### config.mk
export PLATFORM = asap7
export DESIGN_NAME = regfile_writeback_ctrl_flat
export DESIGN_NICKNAME = d
export VERILOG_FILES = /design/src/rtl/regfile_writeback_ctrl_if.sv /design/src/rtl/regfile_writeback_ctrl.sv /design/src/flat_wrapper.sv
export SDC_FILE = /design/constraint.sdc
export NUM_CORES = 1
export LEC_CHECK = 0
export BUFFER_PORTS_ARGS = -buffer_cell BUFx2_ASAP7_75t_R
export CAP_MARGIN = 20
export CORE_MARGIN = 2
export CORE_UTILIZATION = 59
export CORNER = BC
export CTS_BUF_LIST = BUFx16f_ASAP7_75t_R
export CTS_CLUSTER_DIAMETER = 10
export DETAILED_ROUTE_END_ITERATION = 8
export PLACE_DENSITY = 0.82
export SYNTH_ARGS = -nofsm -noshare
export SYNTH_HDL_FRONTEND = slang
export SYNTH_SLANG_ARGS = --single-unit
### constraint.sdc
# times in ps, capacitances in fF
create_clock -name clk -period 387 [get_ports clk]
set_clock_uncertainty 20 [all_clocks]
set_input_delay 0 -clock clk [delete_from_list [all_inputs] [get_ports clk]]
set_output_delay 0 -clock clk [all_outputs]
set_load 1 [all_outputs]
### src/rtl/regfile_writeback_ctrl_if.sv
// Write-back controller bundle: ALU results, load issue/return, decode hazard query, regfile write port.
// master = pipeline/memory side driving requests; slave = the write-back controller.
interface regfile_writeback_ctrl_if;
  logic        alu_valid;
  logic [4:0]  alu_index;
  logic [31:0] alu_data;
  logic        ld_issue;
  logic [4:0]  ld_index;
  logic        ld_ready;
  logic        mem_rvalid;
  logic [31:0] mem_rdata;
  logic        mem_rready;
  logic [4:0]  rs_index;
  logic [4:0]  rt_index;
  logic        rs_busy;
  logic        rt_busy;
  logic [4:0]  wb_index;
  logic [31:0] wb_data;
  logic        wb_we;
  logic        err_proto;

  modport master (
    output alu_valid, alu_index, alu_data, ld_issue, ld_index, mem_rvalid, mem_rdata,
           rs_index, rt_index,
    input  ld_ready, mem_rready, rs_busy, rt_busy, wb_index, wb_data, wb_we, err_proto
  );

  modport slave (
    input  alu_valid, alu_index, alu_data, ld_issue, ld_index, mem_rvalid, mem_rdata,
           rs_index, rt_index,
    output ld_ready, mem_rready, rs_busy, rt_busy, wb_index, wb_data, wb_we, err_proto
  );
endinterface

### src/rtl/regfile_writeback_ctrl.sv
// Merges ALU results and in-order load returns onto the single regfile write port, 1-cycle registered.
// Loads stall via ld_ready (FIFO full / duplicate destination); responses stall via mem_rready (hold full).
module regfile_writeback_ctrl #(
  parameter int LD_DEPTH = 4
) (
  input logic                     clk,
  input logic                     reset,
  regfile_writeback_ctrl_if.slave bus
);
  localparam int          PW       = $clog2(LD_DEPTH);
  localparam logic [PW:0] FULL_CNT = (PW+1)'(LD_DEPTH);

  logic [4:0]    fifo_q [LD_DEPTH];
  logic [4:0]    fifo_d [LD_DEPTH];
  logic [PW-1:0] rd_ptr_q, rd_ptr_d;
  logic [PW-1:0] wr_ptr_q, wr_ptr_d;
  logic [PW:0]   count_q, count_d;
  logic [31:0]   pending_q, pending_d;
  logic          hold_vld_q, hold_vld_d;
  logic [4:0]    hold_idx_q, hold_idx_d;
  logic [31:0]   hold_dat_q, hold_dat_d;
  logic          wb_we_q, wb_we_d;
  logic [4:0]    wb_idx_q, wb_idx_d;
  logic [31:0]   wb_dat_q, wb_dat_d;
  logic          err_q, err_d;

  logic       fifo_full;
  logic       fifo_empty;
  logic       ld_rdy;
  logic       rsp_rdy;
  logic       push;
  logic       pop;
  logic       resp_vld;
  logic       alu_win;
  logic [4:0] head_idx;

  assign fifo_full  = (count_q == FULL_CNT);
  assign fifo_empty = (count_q == '0);
  assign head_idx   = fifo_q[rd_ptr_q];
  assign ld_rdy     = !fifo_full && !((bus.ld_index != 5'd0) && pending_q[bus.ld_index]);
  assign rsp_rdy    = !fifo_empty && !hold_vld_q;
  assign push       = bus.ld_issue && ld_rdy;
  assign pop        = bus.mem_rvalid && rsp_rdy;
  // An index-0 load still pops its FIFO slot but never competes for the write port.
  assign resp_vld   = pop && (head_idx != 5'd0);
  assign alu_win    = bus.alu_valid && (bus.alu_index != 5'd0);

  assign bus.ld_ready   = ld_rdy;
  assign bus.mem_rready = rsp_rdy;
  assign bus.rs_busy    = (bus.rs_index != 5'd0) &&
                          (pending_q[bus.rs_index] || (wb_we_q && (wb_idx_q == bus.rs_index)));
  assign bus.rt_busy    = (bus.rt_index != 5'd0) &&
                          (pending_q[bus.rt_index] || (wb_we_q && (wb_idx_q == bus.rt_index)));
  assign bus.wb_we      = wb_we_q;
  assign bus.wb_index   = wb_idx_q;
  assign bus.wb_data    = wb_dat_q;
  assign bus.err_proto  = err_q;

  always_comb begin
    fifo_d     = fifo_q;
    rd_ptr_d   = rd_ptr_q;
    wr_ptr_d   = wr_ptr_q;
    count_d    = count_q + (PW+1)'(push) - (PW+1)'(pop);
    pending_d  = pending_q;
    hold_vld_d = hold_vld_q;
    hold_idx_d = hold_idx_q;
    hold_dat_d = hold_dat_q;
    wb_we_d    = 1'b0;
    wb_idx_d   = wb_idx_q;
    wb_dat_d   = wb_dat_q;
    err_d      = err_q;

    if (push) begin
      fifo_d[wr_ptr_q] = bus.ld_index;
      wr_ptr_d         = wr_ptr_q + 1'b1;
      if (bus.ld_index != 5'd0) pending_d[bus.ld_index] = 1'b1;
    end
    if (pop) rd_ptr_d = rd_ptr_q + 1'b1;

    if (bus.mem_rvalid && fifo_empty) err_d = 1'b1;
    if (alu_win && pending_q[bus.alu_index]) err_d = 1'b1;

    // Hold can only be occupied when no response is accepted, so at most one load loses.
    if (alu_win) begin
      wb_we_d  = 1'b1;
      wb_idx_d = bus.alu_index;
      wb_dat_d = bus.alu_data;
      if (resp_vld) begin
        hold_vld_d = 1'b1;
        hold_idx_d = head_idx;
        hold_dat_d = bus.mem_rdata;
      end
    end else if (hold_vld_q) begin
      wb_we_d               = 1'b1;
      wb_idx_d              = hold_idx_q;
      wb_dat_d              = hold_dat_q;
      hold_vld_d            = 1'b0;
      pending_d[hold_idx_q] = 1'b0;
    end else if (resp_vld) begin
      wb_we_d             = 1'b1;
      wb_idx_d            = head_idx;
      wb_dat_d            = bus.mem_rdata;
      pending_d[head_idx] = 1'b0;
    end
  end

  always_ff @(posedge clk or negedge reset) begin
    if (!reset) begin
      for (int i = 0; i < LD_DEPTH; i++) fifo_q[i] <= '0;
      rd_ptr_q   <= '0;
      wr_ptr_q   <= '0;
      count_q    <= '0;
      pending_q  <= '0;
      hold_vld_q <= 1'b0;
      hold_idx_q <= '0;
      hold_dat_q <= '0;
      wb_we_q    <= 1'b0;
      wb_idx_q   <= '0;
      wb_dat_q   <= '0;
      err_q      <= 1'b0;
    end else begin
      fifo_q     <= fifo_d;
      rd_ptr_q   <= rd_ptr_d;
      wr_ptr_q   <= wr_ptr_d;
      count_q    <= count_d;
      pending_q  <= pending_d;
      hold_vld_q <= hold_vld_d;
      hold_idx_q <= hold_idx_d;
      hold_dat_q <= hold_dat_d;
      wb_we_q    <= wb_we_d;
      wb_idx_q   <= wb_idx_d;
      wb_dat_q   <= wb_dat_d;
      err_q      <= err_d;
    end
  end
endmodule
### src/flat_wrapper.sv
// flat-port wrapper written by rule: the top's interface ports become plain ports
module regfile_writeback_ctrl_flat 
#(
  parameter int LD_DEPTH = 4
)
  (clk, reset, bus_alu_valid, bus_alu_index, bus_alu_data, bus_ld_issue, bus_ld_index, bus_mem_rvalid, bus_mem_rdata, bus_rs_index, bus_rt_index, bus_ld_ready, bus_mem_rready, bus_rs_busy, bus_rt_busy, bus_wb_index, bus_wb_data, bus_wb_we, bus_err_proto);
  regfile_writeback_ctrl_if bus_i ();
  input logic clk;
  input logic reset;
  input wire logic [$bits(bus_i.alu_valid)-1:0] bus_alu_valid;
  input wire logic [$bits(bus_i.alu_index)-1:0] bus_alu_index;
  input wire logic [$bits(bus_i.alu_data)-1:0] bus_alu_data;
  input wire logic [$bits(bus_i.ld_issue)-1:0] bus_ld_issue;
  input wire logic [$bits(bus_i.ld_index)-1:0] bus_ld_index;
  input wire logic [$bits(bus_i.mem_rvalid)-1:0] bus_mem_rvalid;
  input wire logic [$bits(bus_i.mem_rdata)-1:0] bus_mem_rdata;
  input wire logic [$bits(bus_i.rs_index)-1:0] bus_rs_index;
  input wire logic [$bits(bus_i.rt_index)-1:0] bus_rt_index;
  output wire logic [$bits(bus_i.ld_ready)-1:0] bus_ld_ready;
  output wire logic [$bits(bus_i.mem_rready)-1:0] bus_mem_rready;
  output wire logic [$bits(bus_i.rs_busy)-1:0] bus_rs_busy;
  output wire logic [$bits(bus_i.rt_busy)-1:0] bus_rt_busy;
  output wire logic [$bits(bus_i.wb_index)-1:0] bus_wb_index;
  output wire logic [$bits(bus_i.wb_data)-1:0] bus_wb_data;
  output wire logic [$bits(bus_i.wb_we)-1:0] bus_wb_we;
  output wire logic [$bits(bus_i.err_proto)-1:0] bus_err_proto;
  assign bus_i.alu_valid = bus_alu_valid;
  assign bus_i.alu_index = bus_alu_index;
  assign bus_i.alu_data = bus_alu_data;
  assign bus_i.ld_issue = bus_ld_issue;
  assign bus_i.ld_index = bus_ld_index;
  assign bus_i.mem_rvalid = bus_mem_rvalid;
  assign bus_i.mem_rdata = bus_mem_rdata;
  assign bus_i.rs_index = bus_rs_index;
  assign bus_i.rt_index = bus_rt_index;
  assign bus_ld_ready = bus_i.ld_ready;
  assign bus_mem_rready = bus_i.mem_rready;
  assign bus_rs_busy = bus_i.rs_busy;
  assign bus_rt_busy = bus_i.rt_busy;
  assign bus_wb_index = bus_i.wb_index;
  assign bus_wb_data = bus_i.wb_data;
  assign bus_wb_we = bus_i.wb_we;
  assign bus_err_proto = bus_i.err_proto;
  regfile_writeback_ctrl #(.LD_DEPTH(LD_DEPTH)) u_core (.clk(clk), .reset(reset), .bus(bus_i));
endmodule
==> out/results.ini, run 1 <==
[clock_network]
cts_htree_levels = 4
postCtsSetupRepairBufs = 0
clkSlewWorstSetupHoldPaths_ps = 14
cts_buffers = 17
clk_latency_ps = 49
clockBufferDepth = 2
cts_root_buf = BUFx16f
clkSinkCount = 136
cts_resized = 0
cts_tree = built

[sta]
finalCritPeriodShare = 0.8968
finalSetupViolations = 0
rsz0062_at_grt = false
tightest_slew_ps = 201.3
slew_headroom = 0.3708
holdWs_ps = 0.1538
hold_violations = 0
slew_viol_final = 0
fmax_mhz = 2881
finalSetupTns_ps = 0
period_needed_ps = 347.1

[worst_setup_path]
cpPeakStageDelay_ps = 49
cp_max_fo = 68
critPathLaunchType = flop
arrival_ps = 360
path_cells = BUFx3 -> NAND2x1 -> OA211x2 -> OR4x1 -> OA31x2 -> AND2x4 -> NOR2x1 -> AO21x1 -> BUFx2
worst_setup_path_end_kind = flop
slowest_stage = AND2x4
cp.required_ps = 400
path_depth = 9
crit_family = simple AND/OR/NAND/NOR gates
r2r_cells = 9
crit_buf_inv = 2
crit_type = reg2reg

[grt]
grt_pass1_wl_mm = 6.180
grt_max_degree = 69
grt_overflow = 0
track_usage = 0.1315
grt_pass1_vias = 11528

[route]
wl_m4_um = 703
num_vias = 13764
wl_m2_mm = 1.143
first_pass_iters = 4
routedWlPerCell_um = 2.658
drc = 0
wl_m3_mm = 2.380
postRouteAntennaNets = 0
drt-total-wl_mm = 4.538
avgViaCountPerCell = 8.063
drtIter0Drc = 532

[power_and_ir_drop]
p_per_area_nw_per_um2 = 19450
ir_drop_mv = 9.530
p_leak_uw = 0.09386

[min_path]
whs_path_depth = 6
hold_class = in2reg

[cells_and_area]
syn2layout_area_growth_pct = 32.70
final_common_cell = BUFx2
final_cell_mix = 447 x BUFx2, 139 x INVx1, 136 x DFFASRHQNx1, 136 x TIEHIx1, 122 x OA211x2
antennaDiodeCount = 0
final_nets = 1674
drive_above_1_share = 0.4546

[synth]
synth-seq-area-share = 0.3808
synth_xor_area_frac = 0.02014
synth_compound_area_frac = 0.2772
syn_inst = 1046
syn_area_sq_um = 135.4
ys_async_sr_fraction = 1.000
yosys.area_share.adder = 0.001508
avgSynthCellArea_sq_um = 0.1294
synth-main-ff-cell = DFFASRHQNx1
synth_comb_area_leader = compound AO/OA/AOI/OAI gates
yosysWarnings = 1
synthSimpleGateAreaFrac = 0.2295
synth-seq-cells = 136
synth.distinct_cells = 41

[place]
dpl.hpwl_mm = 2.440
io_buffers = 131
gp_congestion = 0.6096

[die]
rows = 55
die_y_um = 19.15
die_x_um = 19.15
start_util = 0.6051
core_sq_um = 223.7
num_io_pins = 132
dieArea_sq_um = 366.6

[run_status]
status = completed

[run]
maxCapViolations = 0

[path summary, 6_finish.rpt]
path | startpoint | end | slack (ps)
min in group asynchronous | reset | u_core.bus.wb_data[18] | 0.5
max reg2reg | u_core.rd_ptr_q[0] | u_core.hold_dat_q[3] | 40
max in group asynchronous | reset | u_core.bus.wb_data[2] | 289
min | bus_alu_data[19] | u_core.bus.wb_data[19] | 0.2
max | u_core.rd_ptr_q[0] | u_core.hold_dat_q[3] | 40
min reg2reg | u_core.pending_q[10] | u_core.pending_q[10] | 20
[logic make-up (layout without fill, tap and decap cells)]
kind of cell,Yosys count,in the layout
flip-flops,136,136
XOR/XNOR,17,17
adder cells (fa/ha/maj),1,1
AND/OR/NAND/NOR,344,344
AO/OA/AOI/OAI,333,333
other,1,136
buffers and inverters,214,630
[cell usage after synthesis (3+ instances only)]
cell type / number / share of area
AOI21x1: 26 / 0.022
OA22x2: 3 / 0.0032
AO32x1: 8 / 0.0069
OA21x2: 30 / 0.023
OA222x2: 8 / 0.010
AO21x2: 27 / 0.020
AND4x1: 9 / 0.0068
BUFx4f: 3 / 0.0026
AND5x1: 6 / 0.0052
AND3x1: 63 / 0.041
INVx1: 138 / 0.045
BUFx6f: 3 / 0.0032
XNOR2x2: 7 / 0.0083
XOR2x2: 10 / 0.012
NOR2x1: 57 / 0.037
BUFx3: 9 / 0.0058
AOI221x1: 6 / 0.0090
NAND2x1: 109 / 0.070
OR2x2: 11 / 0.0071
AO22x1: 8 / 0.0078
OR5x1: 4 / 0.0034
OAI21x1: 3 / 0.0026
AO221x1: 9 / 0.0097
AND2x2: 13 / 0.0084
OA211x2: 122 / 0.11
OR3x1: 44 / 0.028
DFFASRHQNx1: 136 / 0.38
BUFx2: 59 / 0.032
AO21x1: 77 / 0.050
OR4x1: 25 / 0.019
[what timing repair did]
action	in CTS	in global routing
hold buffers	279	38
setup endpoints to repair	0	0
hold endpoints to repair	166	21
[worst reg2reg max path, stage by stage (launching register included)]
cell and delay (ps):
DFFASRHQNx1 40, BUFx3 31, NAND2x1 16, OA211x2 30, OR4x1 32, OA31x2 31
AND2x4 52, NOR2x1 51, AO21x1 15, BUFx2 14
[metrics by stage]
stage | power (uW) | area (sq um) | setup WS, ps | utilization | instances
after detailed placement | 2472 | 149.1 | 81.20 | 0.6663 | 1358
after floorplan | 2263 | 141.3 | 101.6 | - | 1181
after CTS | 3366 | 176.9 | 65.04 | 0.7907 | 1669
final | 3495 | 179.7 | 39.95 | 0.8031 | 1707
after global placement | 2455 | 149.1 | 84.33 | 0.6663 | 1358
after global routing | 3555 | 179.7 | 42.18 | 0.8031 | 1707
[final cells by class]
class / instances / area [sq um]
Clock buffer: 17 / 5.453
Clock inverter: 15 / 2.041
Fill cell: 822 / 44.06
Inverter: 139 / 6.124
Multi-Input combinational cell: 695 / 71.53
Sequential cell: 136 / 51.55
Tap cell: 110 / 3.208
Tie cell: 136 / 5.949
Timing Repair Buffer: 459 / 33.81
[state kept, by name, summed over array words and instances (netlist names)]
name / flops
u_core.hold_dat_q: 32
u_core.bus.wb_data: 32
u_core.hold_idx_q: 5
u_core.bus.wb_index: 5
u_core.bus.err_proto: 1
u_core.count_q: 3
u_core.fifo_q: 20
u_core.hold_vld_q: 1
u_core.wr_ptr_q: 2
u_core.pending_q: 32
u_core.bus.wb_we: 1
u_core.rd_ptr_q: 2
[routing by layer]
layer / vias to the layer above / global-route usage / share of wire
M6: 6 / 0 / 0.00066
M5: 12 / 0.04256 / 0.063
M1: 4622 / - / -
M7: - / 0 / 0.0042
M2: 7075 / 0.2581 / 0.25
M3: 1775 / 0.2941 / 0.52
M4: 274 / 0.04269 / 0.15
[power breakdown]
group	internal, uW	total (uW)	switching [uW]
Combinational	835	1650	813
Clock	427	726	299
Sequential	870	1120	250
No activity file was read; power rests on OpenSTA's default activity.
==> run 2: changes to the inputs <==
Settings changed: ABC_CLOCK_PERIOD_IN_PS from default to 370.
Clock period 387 ps to 370 ps, I/O delays scaled along.
==> run 2 against run 1 <==
  * Final cell count rose by 0.59%
  * Core utilization rose by 0.45 points
  * Final area rose by 0.56%
==> out/results.ini, run 2 (synthesis gave the netlist of run 1 again) <==
[worst_setup_path]
cpPeakStageDelay_ps = 59  ; +10 ps
r2r_cells = 8  ; -1
rrSetupSlack_ps = 0.3  ; -40 ps
crit_family = simple AND/OR/NAND/NOR gates
critPathLaunchType = flop
path_cells = INVx1 -> OA211x2 -> OR4x1 -> OA31x2 -> AND2x4 -> NOR2x1 -> AO21x1 -> BUFx2
r2r_end = u_core.hold_dat_q[3]
crit_buf_inv = 2  ; unchanged
arrival_ps = 383  ; +23 ps
cp_max_fo = 68  ; unchanged
slowest_stage = DFFASRHQNx1
r2r-start = u_core.rd_ptr_q[1]
worst_setup_path_end_kind = flop
crit_type = reg2reg
cp.required_ps = 383  ; -17 ps

[die]
die_y_um = 19.15  ; unchanged
dieArea_sq_um = 366.6  ; unchanged
rows = 55  ; unchanged
core_sq_um = 223.7  ; unchanged
num_io_pins = 132  ; unchanged
start_util = 0.6051  ; unchanged
die_x_um = 19.15  ; unchanged

[route]
routedWlPerCell_um = 2.524  ; -5.1%
wl_m3_mm = 2.284  ; -4.0%
drc = 0  ; unchanged
avgViaCountPerCell = 7.810  ; -3.1%
drt-total-wl_mm = 4.333  ; -4.5%
num_vias = 13410  ; -2.6%
wl_m2_mm = 1.168  ; +2.2%
wl_m4_um = 646  ; -8.1%
drtIter0Drc = 395  ; -26%
first_pass_iters = 4  ; unchanged
postRouteAntennaNets = 0  ; unchanged

[run]
maxCapViolations = 0  ; unchanged

[clock_network]
clkSinkCount = 136  ; unchanged
cts_buffers = 17  ; unchanged
clk_latency_ps = 48  ; about the same
clkSlewWorstSetupHoldPaths_ps = 11  ; -3 ps
cts_root_buf = BUFx16f
clockBufferDepth = 2  ; unchanged
cts_resized = 0  ; unchanged
cts_htree_levels = 4  ; unchanged
cts_tree = built

[grt]
grt_pass1_vias = 11498  ; -0.26%
grt.m3_usage = 0.2856  ; -0.008434
grt_max_degree = 69  ; unchanged
grt_pass1_wl_mm = 6.152  ; -0.45%
top_usage_layer = M3
grt_use_m2 = 0.2710  ; +0.01287
track_usage = 0.1295  ; -0.001990
grt_overflow = 0  ; unchanged
grt_use_m4 = 0.03738  ; -0.005310

[min_path]
min_from = bus_alu_data[23]
hold_class = in2reg
hold_end = u_core.bus.wb_data[23]
whs_path_depth = 6  ; unchanged

[sta]
slew_viol_final = 0  ; unchanged
rsz0062_at_grt = false
fin_ws_ps = 0.3129  ; -39.63 ps
finalSetupTns_ps = 0  ; unchanged
period_needed_ps = 369.7  ; +22.63 ps
slew_headroom = 0.3049  ; -0.06592
finalCritPeriodShare = 0.9992  ; +0.1024
finalSetupViolations = 0  ; unchanged
tightest_slew_ps = 222.4  ; +21.09 ps
hold_violations = 0  ; unchanged
fmax_mhz = 2705  ; -6.1%

[cells_and_area]
final_nets = 1684  ; +0.60%
antennaDiodeCount = 0  ; unchanged
final_common_cell = BUFx2
final_util = 0.8076  ; +0.004496
syn2layout_area_growth_pct = 33.45
drive_above_1_share = 0.4580  ; +0.003394
finalInstanceArea_sq_um = 180.7  ; +0.56%
final_cell_mix = 452 x BUFx2, 139 x INVx1, 136 x DFFASRHQNx1, 136 x TIEHIx1, 122 x OA211x2

[place]
dpl.hpwl_mm = 2.489  ; +2.0%
gp_congestion = 0.6004  ; -1.5%
placed_area_sq_um = 149.7  ; +0.41%
io_buffers = 131  ; unchanged
dp_slack_ps = 54.19  ; -27.01 ps

[power_and_ir_drop]
p_leak_uw = 0.09468  ; +0.88%
ir_drop_mv = 9.600  ; +0.73%
p_per_area_nw_per_um2 = 20220  ; +4.0%

[run_status]
status = completed

## run 2: cell type report
cell class | count | area, sq um
clock buffers | 17 | 5.453
clock inverters | 15 | 2.070
fillers | 828 | 43.05
inverters | 139 | 6.124
multi-input cells | 695 | 71.53
flip-flops and latches | 136 | 51.55
well taps | 110 | 3.208
tie cells | 136 | 5.949
repair buffers | 469 | 34.79
## run 2: where the power goes
group | switching (uW) | internal [uW] | leakage [uW]
clock | 308 | 447 | 0.00665
sequential | 262 | 910 | 0.0160
combinational | 836 | 890 | 0.0720
total | 1410 | 2250 | 0.0947
## run 2: through the flow
stage                     hold slack (ps)  std cells  total power, uW
after floorplan                    -36.90       1181             2367
after global placement             -3.747       1362             2573
after detailed placement           -8.490       1363             2590
after CTS                          -18.77       1676             3537
after global routing                3.469       1717             3718
final                               3.422       1717             3654
## run 2: worst max path at each step
stage	startpoint	to	slack, ps	cells past startpoint
global placement	u_core.rd_ptr_q[1]	u_core.bus.wb_data[2]	58	8
floorplan	u_core.pending_q[13]	u_core.count_q[2]	85	10
CTS	u_core.rd_ptr_q[1]	u_core.bus.wb_data[12]	28	10
finish	u_core.rd_ptr_q[1]	u_core.hold_dat_q[3]	0.3	8
detailed placement	u_core.rd_ptr_q[1]	u_core.bus.wb_data[6]	54	8
global route	u_core.rd_ptr_q[1]	u_core.bus.wb_data[10]	3	10
## run 2: what timing repair did
item / CTS / global route
setup buffers: 0 / 0
hold endpoints to repair: 231 / 21
hold buffers: 281 / 41
## run 2: worst min-delay path, cell delays in order
cell and delay, ps:
BUFx2 11, BUFx2 12, BUFx2 12, OA211x2 20, BUFx2 13, AO21x2 14
## run 2: metal layers
metal	vias up	part of all wire
M7	-	0
M6	0	0
M5	0	0.054
M4	203	0.15
M3	1617	0.53
M2	6948	0.27
M1	4642	-
==> run 3: changes to the inputs <==
Settings changed: CORE_MARGIN 2 to 1.
==> run 3 against run 2 <==
  * Die area down 20%
  * Worst setup slack improved by 19 ps
  * First-iteration DRC count rose by 23%
  * Core utilization rose by 0.14 points
  * Clock-buffer cell count is the same
  * Power barely moved
  * Sequential power is essentially flat
  * Maximum frequency rose by 5.5%
  * Largest power group unchanged
==> out/results.ini, run 3 (synthesis gave the netlist of run 1 again) <==
[cells_and_area]
final_common_cell = BUFx2
fin_cells = 1719  ; +0.12%
final_cell_mix = 454 x BUFx2, 138 x INVx1, 136 x DFFASRHQNx1, 136 x TIEHIx1, 122 x OA211x2
drive_above_1_share = 0.4593  ; +0.001295
final_util = 0.8090  ; +0.001402
syn2layout_area_growth_pct = 34.16
antennaDiodeCount = 0  ; unchanged
final_nets = 1686  ; +0.12%

[grt]
track_usage = 0.1585  ; +0.02895
grt_pass1_wl_mm = 6.046  ; -1.7%
grt_overflow = 0  ; unchanged
grt_pass1_vias = 11595  ; +0.84%
grt_max_degree = 81  ; +17%

[place]
io_buffers = 131  ; unchanged
gp_congestion = 0.5952  ; -0.87%
post-place-cells = 1361  ; -0.15%
dpl.hpwl_mm = 2.356  ; -5.3%

[clock_network]
cts_tree = built
clk_latency_ps = 49  ; about the same
clkSinkCount = 136  ; unchanged
cts_buffers = 17  ; unchanged
cts_htree_levels = 4  ; unchanged
clkSlewWorstSetupHoldPaths_ps = 12  ; about the same
cts_root_buf = BUFx16f
cts_resized = 0  ; unchanged
clockBufferDepth = 2  ; unchanged

[sta]
fmax_mhz = 2855  ; +5.5%
slew_headroom = 0.5288  ; +0.2238
rsz0062_at_grt = false
period_needed_ps = 350.3  ; -19.44 ps
holdWs_ps = 0.7792  ; -2.643 ps
hold_violations = 0  ; unchanged
tightest_slew_ps = 150.8  ; -71.63 ps
finalSetupTns_ps = 0  ; unchanged
finalSetupViolations = 0  ; unchanged
finalCritPeriodShare = 0.9466  ; -0.05253
slew_viol_final = 0  ; unchanged

[route]
drc = 0  ; unchanged
drtIter0Drc = 486  ; +23%
first_pass_iters = 4  ; unchanged
routedWlPerCell_um = 2.485  ; -1.5%
drt-total-wl_mm = 4.271  ; -1.4%
postRouteAntennaNets = 0  ; unchanged
avgViaCountPerCell = 7.914  ; +1.3%
num_vias = 13605  ; +1.5%

[worst_setup_path]
crit_type = reg2reg
r2r_cells = 11  ; +3
path_cells = BUFx3 -> NAND2x1 -> OA211x2 -> OR4x1 -> OA31x2 -> NOR2x2 -> INVx4 -> OA211x2 -> BUFx2 -> AO21x2 -> BUFx2
arrival_ps = 371  ; -11 ps
r2r-start = u_core.rd_ptr_q[0]
cpPeakStageDelay_ps = 49  ; -11 ps
worst_setup_path_end_kind = flop
cp_max_fo = 33  ; -51%
cp-startpoint = u_core.rd_ptr_q[0]
rrSetupSlack_ps = 20  ; +19 ps
critPathCapture = u_core.bus.wb_data[12]
slowest_stage = DFFASRHQNx1
cp.required_ps = 391  ; +8 ps
critPathLaunchType = flop
r2r_end = u_core.bus.wb_data[12]

[die]
start_util = 0.6030  ; -0.002162
core_sq_um = 224.5  ; +0.36%
dieArea_sq_um = 294.1  ; -20%
die_x_um = 17.15  ; -10%
rows = 55  ; unchanged
die_y_um = 17.15  ; -10%
num_io_pins = 132  ; unchanged

[run]
maxCapViolations = 0  ; unchanged

[min_path]
hold_class = in2reg

[power_and_ir_drop]
p_per_area_nw_per_um2 = 20120  ; -0.48%
ir_drop_mv = 9.558  ; -0.44%
p_leak_uw = 0.09482  ; +0.14%

[run_status]
status = completed

-- run 3: cell count changes in the layout (fill, tap and decap cells not counted), sizes merged --
cell	delta
INV	-4
CKINVDC	+4
BUF	+2
-- run 3: repair_timing --
item                       CTS  global route
setup endpoints to repair    0            13
hold endpoints to repair   257            24
hold buffers               279            45
setup buffers                0             2
-- run 3: worst min path at each step --
stage	from	to	slack (ps)	depth (start not counted)
after detailed placement	reset	u_core.pending_q[15]	-16	1
after global placement	reset	u_core.pending_q[15]	-16	1
after floorplan	reset	u_core.bus.err_proto	-37	0
final	bus_mem_rdata[31]	u_core.hold_dat_q[31]	0.8	6
after CTS	bus_mem_rdata[10]	u_core.hold_dat_q[10]	-23	5
after global routing	bus_alu_data[20]	u_core.bus.wb_data[20]	-0.09	6
-- run 3: layer usage --
metal | up-vias | wire length, um | global-route usage
M5 | 8 | 244 | 0.05020
M2 | 7109 | 1147 | 0.3287
M7 | - | 3 | 0
M3 | 1605 | 2254 | 0.3516
M4 | 235 | 620 | 0.03922
M6 | 2 | 2 | 0
M1 | 4646 | - | -
-- run 3: per-stage QoR --
| stage | total power, uW | instance area [sq um] | setup WS [ps] |
|---|---|---|---|
| finish | 3655 | 181.6 | 19.75 |
| global placement | 2565 | 149.3 | 49.48 |
| floorplan | 2367 | 141.3 | 84.58 |
| detailed placement | 2584 | 149.3 | 45.50 |
| global route | 3725 | 181.6 | 16.17 |
| CTS | 3539 | 178.2 | 14.23 |
-- run 3: area by class of cell --
cell class	instances	area (sq um)
Clock inverter	15	3.062
Sequential cell	136	51.55
Fill cell	863	42.89
Timing Repair Buffer	471	34.76
Multi-Input combinational cell	695	71.53
Tap cell	110	3.208
Tie cell	136	5.949
Clock buffer	17	5.453
Inverter	139	6.124
-- run 3: worst max-delay path: cells and delay by family (launching register included) --
kind	cells	cell delay, ps
AO/OA/AOI/OAI	4	115
buffers and inverters	4	83
AND/OR/NAND/NOR	3	65
flip-flops	1	49
-- run 3: power breakdown --
group	internal [uW]	switching [uW]	total, uW
logic	876	836	1710
clock network	452	318	770
registers	910	263	1170
total	2240	1420	3660
